## src/rtl/riio_ibias_ctrl_pkg.sv

```systemverilog
// Shared types and constants for the EG1D80V IO bias/bandgap control block.
// The state set, trim widths and default sequencing times all live here.
package riio_ibias_ctrl_pkg;

   typedef enum logic [2:0] {
      ST_OFF     = 3'd0,
      ST_STARTUP = 3'd1,
      ST_SETTLE  = 3'd2,
      ST_CHECK   = 3'd3,
      ST_READY   = 3'd4,
      ST_FAULT   = 3'd5
   } state_e;

   localparam int unsigned IBIAS_TRIM_W = 5;
   localparam int unsigned VBIAS_TRIM_W = 4;

   localparam int unsigned DEF_STARTUP_CYC = 16;
   localparam int unsigned DEF_SETTLE_CYC  = 256;
   localparam int unsigned DEF_TIMEOUT_CYC = 1024;
   localparam int unsigned DEF_CNT_W       = 12;

   function automatic logic f_is_busy(input state_e s);
      return (s == ST_STARTUP) || (s == ST_SETTLE) || (s == ST_CHECK);
   endfunction

endpackage

```

## src/rtl/riio_sync2.sv

```systemverilog
// Generic two-flop synchronizer with synchronous active-low reset.
module riio_sync2 #(
   parameter int unsigned WIDTH = 1
) (
   input  logic             i_clk,
   input  logic             i_rst_n,
   input  logic [WIDTH-1:0] i_d,
   output logic [WIDTH-1:0] o_q
);

   logic [WIDTH-1:0] r_meta;
   logic [WIDTH-1:0] r_sync;

   // two-stage resynchronisation of an asynchronous input
   always_ff @(posedge i_clk) begin
      if (!i_rst_n) begin
         r_meta <= {WIDTH{1'b0}};
         r_sync <= {WIDTH{1'b0}};
      end else begin
         r_meta <= i_d;
         r_sync <= r_meta;
      end
   end

   assign o_q = r_sync;

endmodule

```

## src/rtl/riio_ibias_ctrl.sv

```systemverilog
// Power-up sequencer for the IO bias/bandgap cell: enables, startup pulse,
// trim application, settle wait and qualification of the bandgap valid flag.
module riio_ibias_ctrl
   import riio_ibias_ctrl_pkg::*;
#(
   parameter int unsigned STARTUP_CYC = DEF_STARTUP_CYC,
   parameter int unsigned SETTLE_CYC  = DEF_SETTLE_CYC,
   parameter int unsigned TIMEOUT_CYC = DEF_TIMEOUT_CYC,
   parameter int unsigned CNT_W       = DEF_CNT_W
) (
   input  logic                    CLK_I,
   input  logic                    RSTN_I,
   input  logic                    REQ_IBIAS_I,
   input  logic                    REQ_VBIAS_I,
   input  logic [IBIAS_TRIM_W-1:0] TRIM_IBIAS_CFG_I,
   input  logic [VBIAS_TRIM_W-1:0] TRIM_VBIAS_CFG_I,
   input  logic                    TRIM_UPD_I,
   input  logic                    CLR_FAULT_I,
   input  logic                    BG_VALID_I,
   output logic                    EN_IBIAS_O,
   output logic                    EN_VBIAS_O,
   output logic                    BG_STARTUP_O,
   output logic [IBIAS_TRIM_W-1:0] TRIM_IBIAS_O,
   output logic [VBIAS_TRIM_W-1:0] TRIM_VBIAS_O,
   output logic                    READY_O,
   output logic                    BUSY_O,
   output logic                    FAULT_O
);

   localparam logic [CNT_W-1:0] L_CNT_ZERO   = {CNT_W{1'b0}};
   localparam logic [CNT_W-1:0] L_CNT_ONE    = CNT_W'(32'd1);
   localparam logic [CNT_W-1:0] L_STARTUP_LD = CNT_W'(STARTUP_CYC - 32'd1);
   localparam logic [CNT_W-1:0] L_SETTLE_LD  = CNT_W'(SETTLE_CYC - 32'd1);
   localparam logic [CNT_W-1:0] L_TIMEOUT_LD = CNT_W'(TIMEOUT_CYC - 32'd1);

   state_e                  r_state;
   state_e                  w_state_nxt;
   logic [CNT_W-1:0]        r_cnt;
   logic [CNT_W-1:0]        w_cnt_nxt;
   logic                    r_en_ibias;
   logic                    r_en_vbias;
   logic                    w_en_ibias_nxt;
   logic                    w_en_vbias_nxt;
   logic [IBIAS_TRIM_W-1:0] r_trim_ibias;
   logic [VBIAS_TRIM_W-1:0] r_trim_vbias;
   logic [IBIAS_TRIM_W-1:0] w_trim_ibias_nxt;
   logic [VBIAS_TRIM_W-1:0] w_trim_vbias_nxt;
   logic                    r_bg_startup;
   logic                    r_ready;
   logic                    r_busy;
   logic                    r_fault;
   logic                    w_vsync;
   logic                    w_req;
   logic                    w_cnt_zero;
   logic                    w_abort;
   logic                    w_en_diff;

   riio_sync2 #(
      .WIDTH (1)
   ) u_vsync (
      .i_clk   (CLK_I),
      .i_rst_n (RSTN_I),
      .i_d     (BG_VALID_I),
      .o_q     (w_vsync)
   );

   assign w_req      = REQ_IBIAS_I | REQ_VBIAS_I;
   assign w_cnt_zero = (r_cnt == L_CNT_ZERO);
   assign w_en_diff  = (REQ_IBIAS_I != r_en_ibias) || (REQ_VBIAS_I != r_en_vbias);
   // FAULT is deliberately excluded: only CLR_FAULT_I leaves it
   assign w_abort    = !w_req && (f_is_busy(r_state) || (r_state == ST_READY));

   // next-state, counter, enable and trim decode
   always_comb begin
      w_state_nxt      = r_state;
      w_cnt_nxt        = w_cnt_zero ? L_CNT_ZERO : (r_cnt - L_CNT_ONE);
      w_en_ibias_nxt   = r_en_ibias;
      w_en_vbias_nxt   = r_en_vbias;
      w_trim_ibias_nxt = r_trim_ibias;
      w_trim_vbias_nxt = r_trim_vbias;
      if (w_abort) begin
         w_state_nxt    = ST_OFF;
         w_cnt_nxt      = L_CNT_ZERO;
         w_en_ibias_nxt = 1'b0;
         w_en_vbias_nxt = 1'b0;
      end else begin
         case (r_state)
            ST_OFF: begin
               if (w_req) begin
                  w_state_nxt      = ST_STARTUP;
                  w_cnt_nxt        = L_STARTUP_LD;
                  w_en_ibias_nxt   = REQ_IBIAS_I;
                  w_en_vbias_nxt   = REQ_VBIAS_I;
                  w_trim_ibias_nxt = TRIM_IBIAS_CFG_I;
                  w_trim_vbias_nxt = TRIM_VBIAS_CFG_I;
               end else begin
                  w_cnt_nxt      = L_CNT_ZERO;
                  w_en_ibias_nxt = 1'b0;
                  w_en_vbias_nxt = 1'b0;
               end
            end
            ST_STARTUP: begin
               if (w_cnt_zero) begin
                  w_state_nxt = ST_SETTLE;
                  w_cnt_nxt   = L_SETTLE_LD;
               end else begin
                  w_state_nxt = ST_STARTUP;
               end
            end
            ST_SETTLE: begin
               if (w_cnt_zero) begin
                  w_state_nxt = ST_CHECK;
                  w_cnt_nxt   = L_TIMEOUT_LD;
               end else begin
                  w_state_nxt = ST_SETTLE;
               end
            end
            ST_CHECK: begin
               // a valid seen on the last timeout cycle still qualifies
               if (w_vsync) begin
                  w_state_nxt = ST_READY;
                  w_cnt_nxt   = L_CNT_ZERO;
               end else if (w_cnt_zero) begin
                  w_state_nxt    = ST_FAULT;
                  w_en_ibias_nxt = 1'b0;
                  w_en_vbias_nxt = 1'b0;
               end else begin
                  w_state_nxt = ST_CHECK;
               end
            end
            ST_READY: begin
               if (!w_vsync) begin
                  w_state_nxt    = ST_FAULT;
                  w_cnt_nxt      = L_CNT_ZERO;
                  w_en_ibias_nxt = 1'b0;
                  w_en_vbias_nxt = 1'b0;
               end else if (TRIM_UPD_I) begin
                  w_state_nxt      = ST_SETTLE;
                  w_cnt_nxt        = L_SETTLE_LD;
                  w_trim_ibias_nxt = TRIM_IBIAS_CFG_I;
                  w_trim_vbias_nxt = TRIM_VBIAS_CFG_I;
               end else if (w_en_diff) begin
                  w_state_nxt    = ST_SETTLE;
                  w_cnt_nxt      = L_SETTLE_LD;
                  w_en_ibias_nxt = REQ_IBIAS_I;
                  w_en_vbias_nxt = REQ_VBIAS_I;
               end else begin
                  w_state_nxt = ST_READY;
                  w_cnt_nxt   = L_CNT_ZERO;
               end
            end
            ST_FAULT: begin
               w_en_ibias_nxt = 1'b0;
               w_en_vbias_nxt = 1'b0;
               w_cnt_nxt      = L_CNT_ZERO;
               if (CLR_FAULT_I) begin
                  w_state_nxt = ST_OFF;
               end else begin
                  w_state_nxt = ST_FAULT;
               end
            end
            default: begin
               w_state_nxt    = ST_OFF;
               w_cnt_nxt      = L_CNT_ZERO;
               w_en_ibias_nxt = 1'b0;
               w_en_vbias_nxt = 1'b0;
            end
         endcase
      end
   end

   // state, counter and latched enable/trim registers
   always_ff @(posedge CLK_I) begin
      if (!RSTN_I) begin
         r_state      <= ST_OFF;
         r_cnt        <= L_CNT_ZERO;
         r_en_ibias   <= 1'b0;
         r_en_vbias   <= 1'b0;
         r_trim_ibias <= {IBIAS_TRIM_W{1'b0}};
         r_trim_vbias <= {VBIAS_TRIM_W{1'b0}};
      end else begin
         r_state      <= w_state_nxt;
         r_cnt        <= w_cnt_nxt;
         r_en_ibias   <= w_en_ibias_nxt;
         r_en_vbias   <= w_en_vbias_nxt;
         r_trim_ibias <= w_trim_ibias_nxt;
         r_trim_vbias <= w_trim_vbias_nxt;
      end
   end

   // status flags registered from the next state so they align with it
   always_ff @(posedge CLK_I) begin
      if (!RSTN_I) begin
         r_bg_startup <= 1'b0;
         r_busy       <= 1'b0;
         r_ready      <= 1'b0;
         r_fault      <= 1'b0;
      end else begin
         r_bg_startup <= (w_state_nxt == ST_STARTUP);
         r_busy       <= f_is_busy(w_state_nxt);
         r_ready      <= (w_state_nxt == ST_READY);
         r_fault      <= (w_state_nxt == ST_FAULT);
      end
   end

   assign EN_IBIAS_O   = r_en_ibias;
   assign EN_VBIAS_O   = r_en_vbias;
   assign BG_STARTUP_O = r_bg_startup;
   assign TRIM_IBIAS_O = r_trim_ibias;
   assign TRIM_VBIAS_O = r_trim_vbias;
   assign READY_O      = r_ready;
   assign BUSY_O       = r_busy;
   assign FAULT_O      = r_fault;

endmodule

```

## config.mk

```make
export PLATFORM = ihp-sg13g2
export DESIGN_NAME = riio_ibias_ctrl
export DESIGN_NICKNAME = d
export VERILOG_FILES = /design/src/rtl/riio_ibias_ctrl_pkg.sv /design/src/rtl/riio_sync2.sv /design/src/rtl/riio_ibias_ctrl.sv
export SDC_FILE = /design/constraint.sdc
export NUM_CORES = 1
export LEC_CHECK = 0
export BUFFER_PORTS_ARGS = -buffer_cell sg13g2_buf_2
export CORE_UTILIZATION = 61
export CTS_CLUSTER_SIZE = 8
export DETAILED_ROUTE_END_ITERATION = 6
export PLACE_DENSITY = 0.83
export SLEW_MARGIN = 10
export SYNTH_ARGS = -nofsm -noshare
export SYNTH_HDL_FRONTEND = slang
export SYNTH_SLANG_ARGS = --single-unit
export TNS_END_PERCENT = 1
```

## constraint.sdc

```tcl
create_clock -name CLK_I -period 1.7 [get_ports CLK_I]
set_input_delay 0 -clock CLK_I [delete_from_list [all_inputs] [get_ports CLK_I]]
set_output_delay 0 -clock CLK_I [all_outputs]
set_load 0.02 [all_outputs]
```

After elaboration in Yosys (flattened, before gate mapping)

Cells that the tools add are included.
Widths: inputs -> output; s select.

Bitwise gates (word level): 4
Multiply operators: 0
Shift operators: 0
Muxes and demuxes: 40
Divide/modulo/power cells: 0
Magnitude comparators: 0
Reductions and logical operators: 15
Add/subtract/negate cells: 1
Equal/unequal tests: 19

Operators with widths:

| operator              | number |
|---|---|
| $pmux 12 s5           | 1 |
| $mux 12               | 4 |
| $mux 3                | 8 |
| $mux 8                | 3 |
| $pmux 3 s6            | 1 |
| $mux 4                | 4 |
| $mux 5                | 3 |
| $eq 3x2->1 const B    | 4 |
| $eq 3x3->1 const B    | 4 |
| $logic_not 12->1      | 1 |
| $sub 12x1->12 const B | 1 |
| $mux 1                | 11 |
| $pmux 5 s2            | 1 |
| $reduce_and 5->1      | 2 |
| $ne 2x2->1 const B    | 4 |
| $pmux 1 s4            | 2 |
| $pmux 4 s2            | 1 |
| $eq 3x1->1 const B    | 2 |
| $logic_or 1x1->1      | 6 |
| $ne 3x3->1 const B    | 2 |
| $reduce_or 2->1       | 2 |
| $logic_not 3->1       | 1 |
| $not 1->1             | 3 |
| $mux 2                | 1 |
| 6 further kinds       | 7 |

Bits in read-only memories: 0
Word-level logic and storage cells: 91
Memories kept: 0
Bits in writable memories: 0
Bits in registers: 32
Output and inout port bits: 15
Input port bits: 16
Latch bits: 0

Depth between registers and ports, before layout

Gate-level depths: netlist of the first run.

Depth after elaboration: 10
Depth in mapped cells: 8
Mapped depth without buffers: 6

Hierarchy

A second synthesis of the first run with hierarchy kept.

Cells, all modules: 191
Area, all modules: 3,177.0 um^2

By module, submodules not included:

| module          | instances | seq. area each (um^2) | cells each | area each (um^2) |
|---|---|---|---|---|
| riio_ibias_ctrl | 1         | 1,469.7               | 186        | 3,053.6 |
| riio_sync2      | 1         | 98.0                  | 5          | 123.4 |

Least setup slack after synthesis of the first run

No wires, ideal clock.

Path kind: reg2reg
Start: reg r_cnt[7]
End: reg r_ready (netlist: READY_O)
Cell stages (with the launch flop): 7
Buffers on the path: 0
Data required time: 1.570 ns
Library setup time: 0.130 ns
Clock period less this slack: 1.097 ns
Arrival time: 0.967 ns
Setup slack: 0.603 ns
Path through: dfrbpq_1 -> or4_1 -> nor3_2 -> a221oi_1 -> a221oi_1 -> nand2b_2 -> nor3_2

Cells in the longest elaborated chain, start to end: 6
Elaborated cells between the ends (all ways): 8
Those cells by class: eq/ne: 1; mux: 6; reduce/logical: 1

RTL lines:

| element                  | RTL line               | source |
|---|---|---|
| start: declaration       | riio_ibias_ctrl.sv:38  | `logic [CNT_W-1:0] r_cnt;` |
| start signal: assignment | riio_ibias_ctrl.sv:183 | `r_cnt <= w_cnt_nxt;` |
| $logic_not 12->1 *       | riio_ibias_ctrl.sv:68  | `assign w_cnt_zero = (r_cnt == L_CNT_ZERO);` |
| $mux 3                   | riio_ibias_ctrl.sv:123 | `end else if (w_cnt_zero) begin` |
| $mux 3                   | riio_ibias_ctrl.sv:120 | `if (w_vsync) begin` |
| $pmux 3 s6 *             | riio_ibias_ctrl.sv:87  | `case (r_state)` |
| $mux 3 *                 | riio_ibias_ctrl.sv:81  | `if (w_abort) begin` |
| $eq 3x3->1 *             | riio_ibias_ctrl.sv:201 | `r_ready <= (w_state_nxt == ST_READY);` |
| end signal: assignment   | riio_ibias_ctrl.sv:201 |  |
| end: declaration         | riio_ibias_ctrl.sv:49  | `logic r_ready;` |

Every way passes the cells marked *; elsewhere a longest branch is shown, timed or not.
A chain may end at the register's enable or synchronous reset.

Worst setup path in the final report of the first run

Start: reg r_state[0]
End: reg r_cnt[2]

Cells in the longest elaborated chain, start to end: 6
Elaborated cells between the ends (all ways): 11
Those cells by class: eq/ne: 4; mux: 1; reduce/logical: 6

RTL lines:

| element                                  | RTL line                                         | source |
|---|---|---|
| start: declaration                       | riio_ibias_ctrl.sv:36                            | `state_e r_state;` |
| start signal: assignment                 | riio_ibias_ctrl.sv:182                           | `r_state <= w_state_nxt;` |
| $eq 3x1->1 or $eq 3x2->1 (tied branches) | riio_ibias_ctrl_pkg.sv:23, riio_ibias_ctrl.sv:87 |  |
| $logic_or 1x1->1 (2 in a row)            | riio_ibias_ctrl_pkg.sv:23                        | `return (s == ST_STARTUP) \|\| (s == ST_SETTLE) \|\| (s == ST_CHECK);` |
| $logic_or 1x1->1                         | riio_ibias_ctrl.sv:71                            | `assign w_abort = !w_req && (f_is_busy(r_state) \|\| (r_state == ST_READY));` |
| $logic_and 1x1->1                        | riio_ibias_ctrl.sv:71                            |  |
| $reduce_or 2->1 (no line)                | n/a                                              |  |

Parallel ways exist; a longest one is shown, timed or not.

==> results of run 1 <==
[synth_stat cells (3+ instances only)]
master / count
dfrbpq_1: 32
a21oi_1: 16
and2_1: 14
nand3_1: 12
mux2_1: 10
nor2_1: 9
o21ai_1: 8
xnor2_1: 7
nor2b_1: 6
and3_1: 5
inv_1: 5
nand2b_1: 5
nand2_1: 4
nor3_1: 4
or2_1: 4
a221oi_1: 3
nand3b_1: 3
nor2_2: 3
nor3_2: 3
xor2_1: 3
[per-layer routing]
layer	vias to the layer above	track usage [%]	wire length, um
Metal1	755	-	-
Metal2	589	19.1	3240
Metal3	33	10.8	2070
Metal4	0	0	145
Metal5	-	0	0
[power groups by stage]
stage,combinational [mW],clock [mW],sequential [mW]
final,0.758,0.356,1.27
after global routing,0.830,0.396,1.28
after CTS,0.754,0.366,1.28
after detailed placement,0.736,0,1.29
after global placement,0.711,0,1.28
after floorplan,0.560,0,1.31
[logic make-up (layout without fill, tap and decap cells)]
logic type / Yosys count / in the layout
and+or+nand+nor: 82 / 82
xor gates and xnor gates: 10 / 10
AOI/OAI and AO/OA: 29 / 29
DFF: 32 / 32
other: 1 / 32
muxes: 10 / 10
buffers and inverters: 13 / 56
[state kept, by name, summed over array words and instances, names as in the netlist, 3 cells and up]
name / cells
r_state: 3
TRIM_IBIAS_O: 5
TRIM_VBIAS_O: 4
r_cnt: 12
[final timing paths]
kind         slack (ns)                      endpoint                 startpoint
max reg2reg        0.28           r_cnt[2]$_SDFF_PP0_      r_state[0]$_SDFF_PN0_
min                0.05  TRIM_IBIAS_O[3]$_SDFFE_PN0P_        TRIM_IBIAS_CFG_I[3]
min reg2reg        0.27        u_vsync.o_q$_SDFF_PN0_  u_vsync.r_meta$_SDFF_PN0_
max                0.28           r_cnt[2]$_SDFF_PP0_      r_state[0]$_SDFF_PN0_
[through the flow]
step / cell area [um^2] / setup WS [ns] / hold slack [ns] / instances
floorplan: 3400 / 0.603 / 0.0865 / 208
global placement: 3590 / 0.339 / 0.157 / 237
detailed placement: 3590 / 0.298 / 0.158 / 237
CTS: 3800 / 0.293 / 0.0367 / 251
global route: 3800 / 0.134 / 0.0299 / 251
finish: 3800 / 0.275 / 0.0461 / 251
[critical path: stages (launching register included)]
cell and delay, ns:
dfrbpq_1 0.18, buf_1 0.17, nor2_2 0.11, xnor2_1 0.11
o21ai_1 0.28, inv_1 0.14, o21ai_1 0.21, a21oi_1 0.09
[final cells by class]
cell class              count  share of cell area [%]
inverters                   6                    1.00
multi-input cells         131                    37.8
flip-flops and latches     32                    41.2
tie cells                  32                    6.11
repair buffers             41                    10.5
clock buffers               9                    3.44
[timing repair]
action,in CTS,in global routing
hold buffers,5,0
setup buffers,0,0
hold endpoints to repair,5,0
==> results.json, run 1 <==
{
  "synth_area_um2": 3170,
  "drc": 0,
  "dp.final_hpwl_um": 4280,
  "cts_max_path_buffers": 2,
  "wl_per_cell_um": 21.7,
  "power_density_nw_per_um2": 628,
  "totalNegativeSetupSlack_ns": 0,
  "start_kind": "flop",
  "rows": 18,
  "drv_fanout": 0,
  "antenna_found_initial": 0,
  "start_util_pct": 65.2,
  "finClkSkew_ns": 0.00613,
  "drive_gt1_share_pct": 20.7,
  "cts-htree-levels": 3,
  "grt_overflow": 0,
  "max-slew-margin-rel_pct": 83.4,
  "power_mw": 2.39,
  "nets": 269,
  "ys_seq_elements": 32,
  "grt_pass1_vias": 1488,
  "drt_iter0_drc": 79,
  "clock-root-buffer": "buf_4",
  "muxShareOfSynthArea_pct": 5.72,
  "p_int_mw": 1.75,
  "clk_pin_slew_worst_paths_ns": 0.04,
  "crit_path_max_fanout": 8,
  "cts_buffers": 9,
  "switching_share_pct": 26.6,
  "slew_violations": 0,
  "pwr-share-seq_pct": 53.4,
  "synth_top_area_share_pct": 49.4,
  "pwr-share-clk_pct": 14.9,
  "outcome": "finished, final reports clean",
  "p_sw_mw": 0.635,
  "die_area_um2": 11500,
  "netlist_instances": 177,
  "cts_tree": "done",
  "worst_slew_pin_slew_ns": 0.415,
  "multi_input_area_um2": 1440,
  "postSynthAreaPerCell_um2": 17.9,
  "crit_path_end_kind": "flop",
  "n_tap_cell": 0,
  "post-route-util_pct": 78.1,
  "fin_crit_sh_pct": 83.8,
  "drt-total-wl_um": 5450,
  "port_buffers": 30,
  "critical_path_class": "reg -> reg",
  "clock_sinks": 32,
  "combPwrFrac_pct": 31.7,
  "core-area_um2": 4870,
  "fillers": 213,
  "clock_latency_ns": 0.22,
  "synth_comb_area_leader": "simple AND/OR/NAND/NOR gates",
  "hold_class": "in -> reg",
  "hold_depth": 3,
  "grt_max_degree": 9,
  "final_cell_mix": "dfrbpq_1, tiehi, buf_2",
  "die_y_um": 107,
  "via_count": 1377,
  "cts_resized": 0,
  "grt_pass1_wl_um": 8920,
  "crit_required_ns": 1.77,
  "ir_drop_mv": 3.96,
  "synth_area_leader_cell": "dfrbpq_1",
  "yosys-top-cells-area": "dfrbpq_1, mux2_1, a21oi_1, and2_1, nand3_1",
  "synth_compound_area_share_pct": 8.92,
  "synth-simple-area-share_pct": 26.0,
  "seq_area_frac_synth_pct": 49.4,
  "areaGrowthSynthToFinish_pct": 19.8,
  "ios": 31,
  "register_area_um2": 1570,
  "p_leak_nw": 88.2,
  "drt_first_pass_iters": 4,
  "antenna_left": 0,
  "synth_xor_xnor_area_share_pct": 4.57,
  "ys_warn_count": 1,
  "n_antenna_cell": 0,
  "cap_violations": 0,
  "die_w_um": 107,
  "viasPerCell": 5.49,
  "r2r_cells": 7,
  "track_usage_pct": 7.23,
  "yosysUniqueCellTypes": 36,
  "setup_viol": 0,
  "min_period_ns": 1.42,
  "hold_viol": 0,
  "rsz0062_at_grt": "no",
  "place_congestion": 0.503,
  "fmax_mhz": 702,
  "cp.arrival_ns": 1.50,
  "synth_ff_type": "dfrbpq_1"
}
Power figures use the tool's default switching activity.
==> inputs of run 2 (changes only) <==
Settings changed: CORE_UTILIZATION 61 to 56, PLACE_DENSITY 0.83 to 0.77.
Clock period 1.7 ns to 1.4 ns, I/O delays scaled along.
==> run 2 against run 1 <==
First-iteration DRC count is 67% higher; final area is 0.19% higher; clock skew is 0.00089 ns lower; critical path depth is 1 lower; wire length is 2.1% lower; total power is 21% higher; count of clock-buffer cells in the layout stayed put; combinational power is 20% higher; final cell count is 0.80% higher; largest cell class unchanged; highest routed layer unchanged.
==> results.json, run 2 (synthesis results as in run 1) <==
{
  "outcome": "finished, final reports clean",
  "clk_pin_slew_worst_paths_ns": 0.04,
  "drt_first_pass_iters": 4,
  "cp.arrival_ns": 1.40,
  "ir_drop_mv": 3.65,
  "viasPerCell": 5.45,
  "top_register": "r_cnt",
  "max-slew-margin-rel_pct": 86.0,
  "cts_max_path_buffers": 2,
  "setup_viol": 0,
  "rsz0062_at_grt": "no",
  "core-area_um2": 5380,
  "antenna_found_initial": 0,
  "power_density_nw_per_um2": 761,
  "start_util_pct": 59.0,
  "drc": 0,
  "n_antenna_cell": 0,
  "p_leak_nw": 116,
  "place_congestion": 0.506,
  "track_usage_pct": 6.66,
  "ios": 31,
  "rows": 19,
  "crit_required_ns": 1.50,
  "drv_fanout": 0,
  "hold_class": "in -> reg",
  "hold_viol": 0,
  "slew_violations": 0,
  "fmax_mhz": 769,
  "wl_per_cell_um": 21.1,
  "cts_buffers": 9,
  "die_area_um2": 12200,
  "drt-total-wl_um": 5340,
  "largest_reg_flops": 12,
  "start_kind": "flop",
  "worst_slew_pin_slew_ns": 0.351,
  "fillers": 267,
  "grt_max_degree": 9,
  "crit_path_max_fanout": 8,
  "min_period_ns": 1.30,
  "nets": 271,
  "via_count": 1378,
  "critical_path_class": "reg -> reg",
  "areaGrowthSynthToFinish_pct": 20.0,
  "drt_iter0_drc": 132,
  "grt_pass1_wl_um": 8910,
  "die_y_um": 110,
  "crit_path_end_kind": "flop",
  "port_buffers": 30,
  "fin_crit_sh_pct": 92.9,
  "final_cell_mix": "dfrbpq_1, tiehi, buf_2",
  "n_tap_cell": 0,
  "clock_latency_ns": 0.22,
  "die_w_um": 110,
  "clock-root-buffer": "buf_4",
  "grt_pass1_vias": 1473,
  "grt_overflow": 0,
  "antenna_left": 0,
  "clock_sinks": 32,
  "dp.final_hpwl_um": 4080,
  "cts-htree-levels": 3,
  "cts_tree": "done",
  "cap_violations": 0,
  "cts_resized": 0,
  "finClkSkew_ns": 0.00523,
  "drive_gt1_share_pct": 20.9,
  "totalNegativeSetupSlack_ns": 0,
  "whs_ns": 0.0492
}
-- run 2: path summary, 6_finish.rpt --
check                            start                           end  slack (ns)  depth (start not counted)
max              r_state[0]$_SDFF_PN0_  TRIM_IBIAS_O[2]$_SDFFE_PN0P_        0.10                          6
min                TRIM_VBIAS_CFG_I[1]  TRIM_VBIAS_O[1]$_SDFFE_PN0P_        0.05                          3
max reg2reg      r_state[0]$_SDFF_PN0_  TRIM_IBIAS_O[2]$_SDFFE_PN0P_        0.10                          6
min reg2reg  u_vsync.r_meta$_SDFF_PN0_        u_vsync.o_q$_SDFF_PN0_        0.26                          1
-- run 2: worst max-delay path: stages, from the launching register on --
cell      delay (ns)
dfrbpq_1        0.22
inv_1           0.15
nand2_1         0.10
nor3_1          0.16
buf_1           0.25
mux2_1          0.21
and2_1          0.08
-- run 2: cell type report --
cell class / instances / area (um^2) / area share, %
Tie cell: 32 / 232 / 6.10
Multi-Input combinational cell: 131 / 1440 / 37.7
Inverter: 6 / 38.1 / 1.00
Sequential cell: 32 / 1570 / 41.2
Timing Repair Buffer: 43 / 405 / 10.6
Clock buffer: 9 / 131 / 3.43
-- run 2: per-stage QoR --
step / util [%] / worst slack (ns) / power [mW] / instance area [um^2] / cells
floorplan: - / 0.303 / 2.27 / 3400 / 208
global placement: 67.0 / 0.145 / 2.41 / 3600 / 239
detailed placement: 67.0 / 0.133 / 2.45 / 3600 / 239
CTS: 70.6 / 0.0940 / 2.91 / 3800 / 252
global route: 70.8 / 0.0173 / 3.07 / 3810 / 253
finish: 70.8 / 0.100 / 2.90 / 3810 / 253
-- run 2: routing by layer --
layer   vias to the layer above  wire length (um)  GRT usage [%]
Metal3                       41              2200           9.55
Metal4                        0               231              0
Metal5                        -                 0              0
Metal2                      578              2900           18.3
Metal1                      759                 -              -
-- run 2: power breakdown --
group | internal [mW] | switching (mW) | total, mW
registers | 1.46 | 0.0915 | 1.55
clock network | 0.234 | 0.202 | 0.437
logic | 0.439 | 0.470 | 0.909
total | 2.13 | 0.764 | 2.90
-- run 2: timing repair --
| item | 4_1_cts | 5_1_grt |
|---|---|---|
| hold endpoints to repair | 6 | 0 |
| endpoints found under the setup margin | 0 | 1 |
| hold buffers | 4 | 0 |
| setup buffers | 0 | 1 |
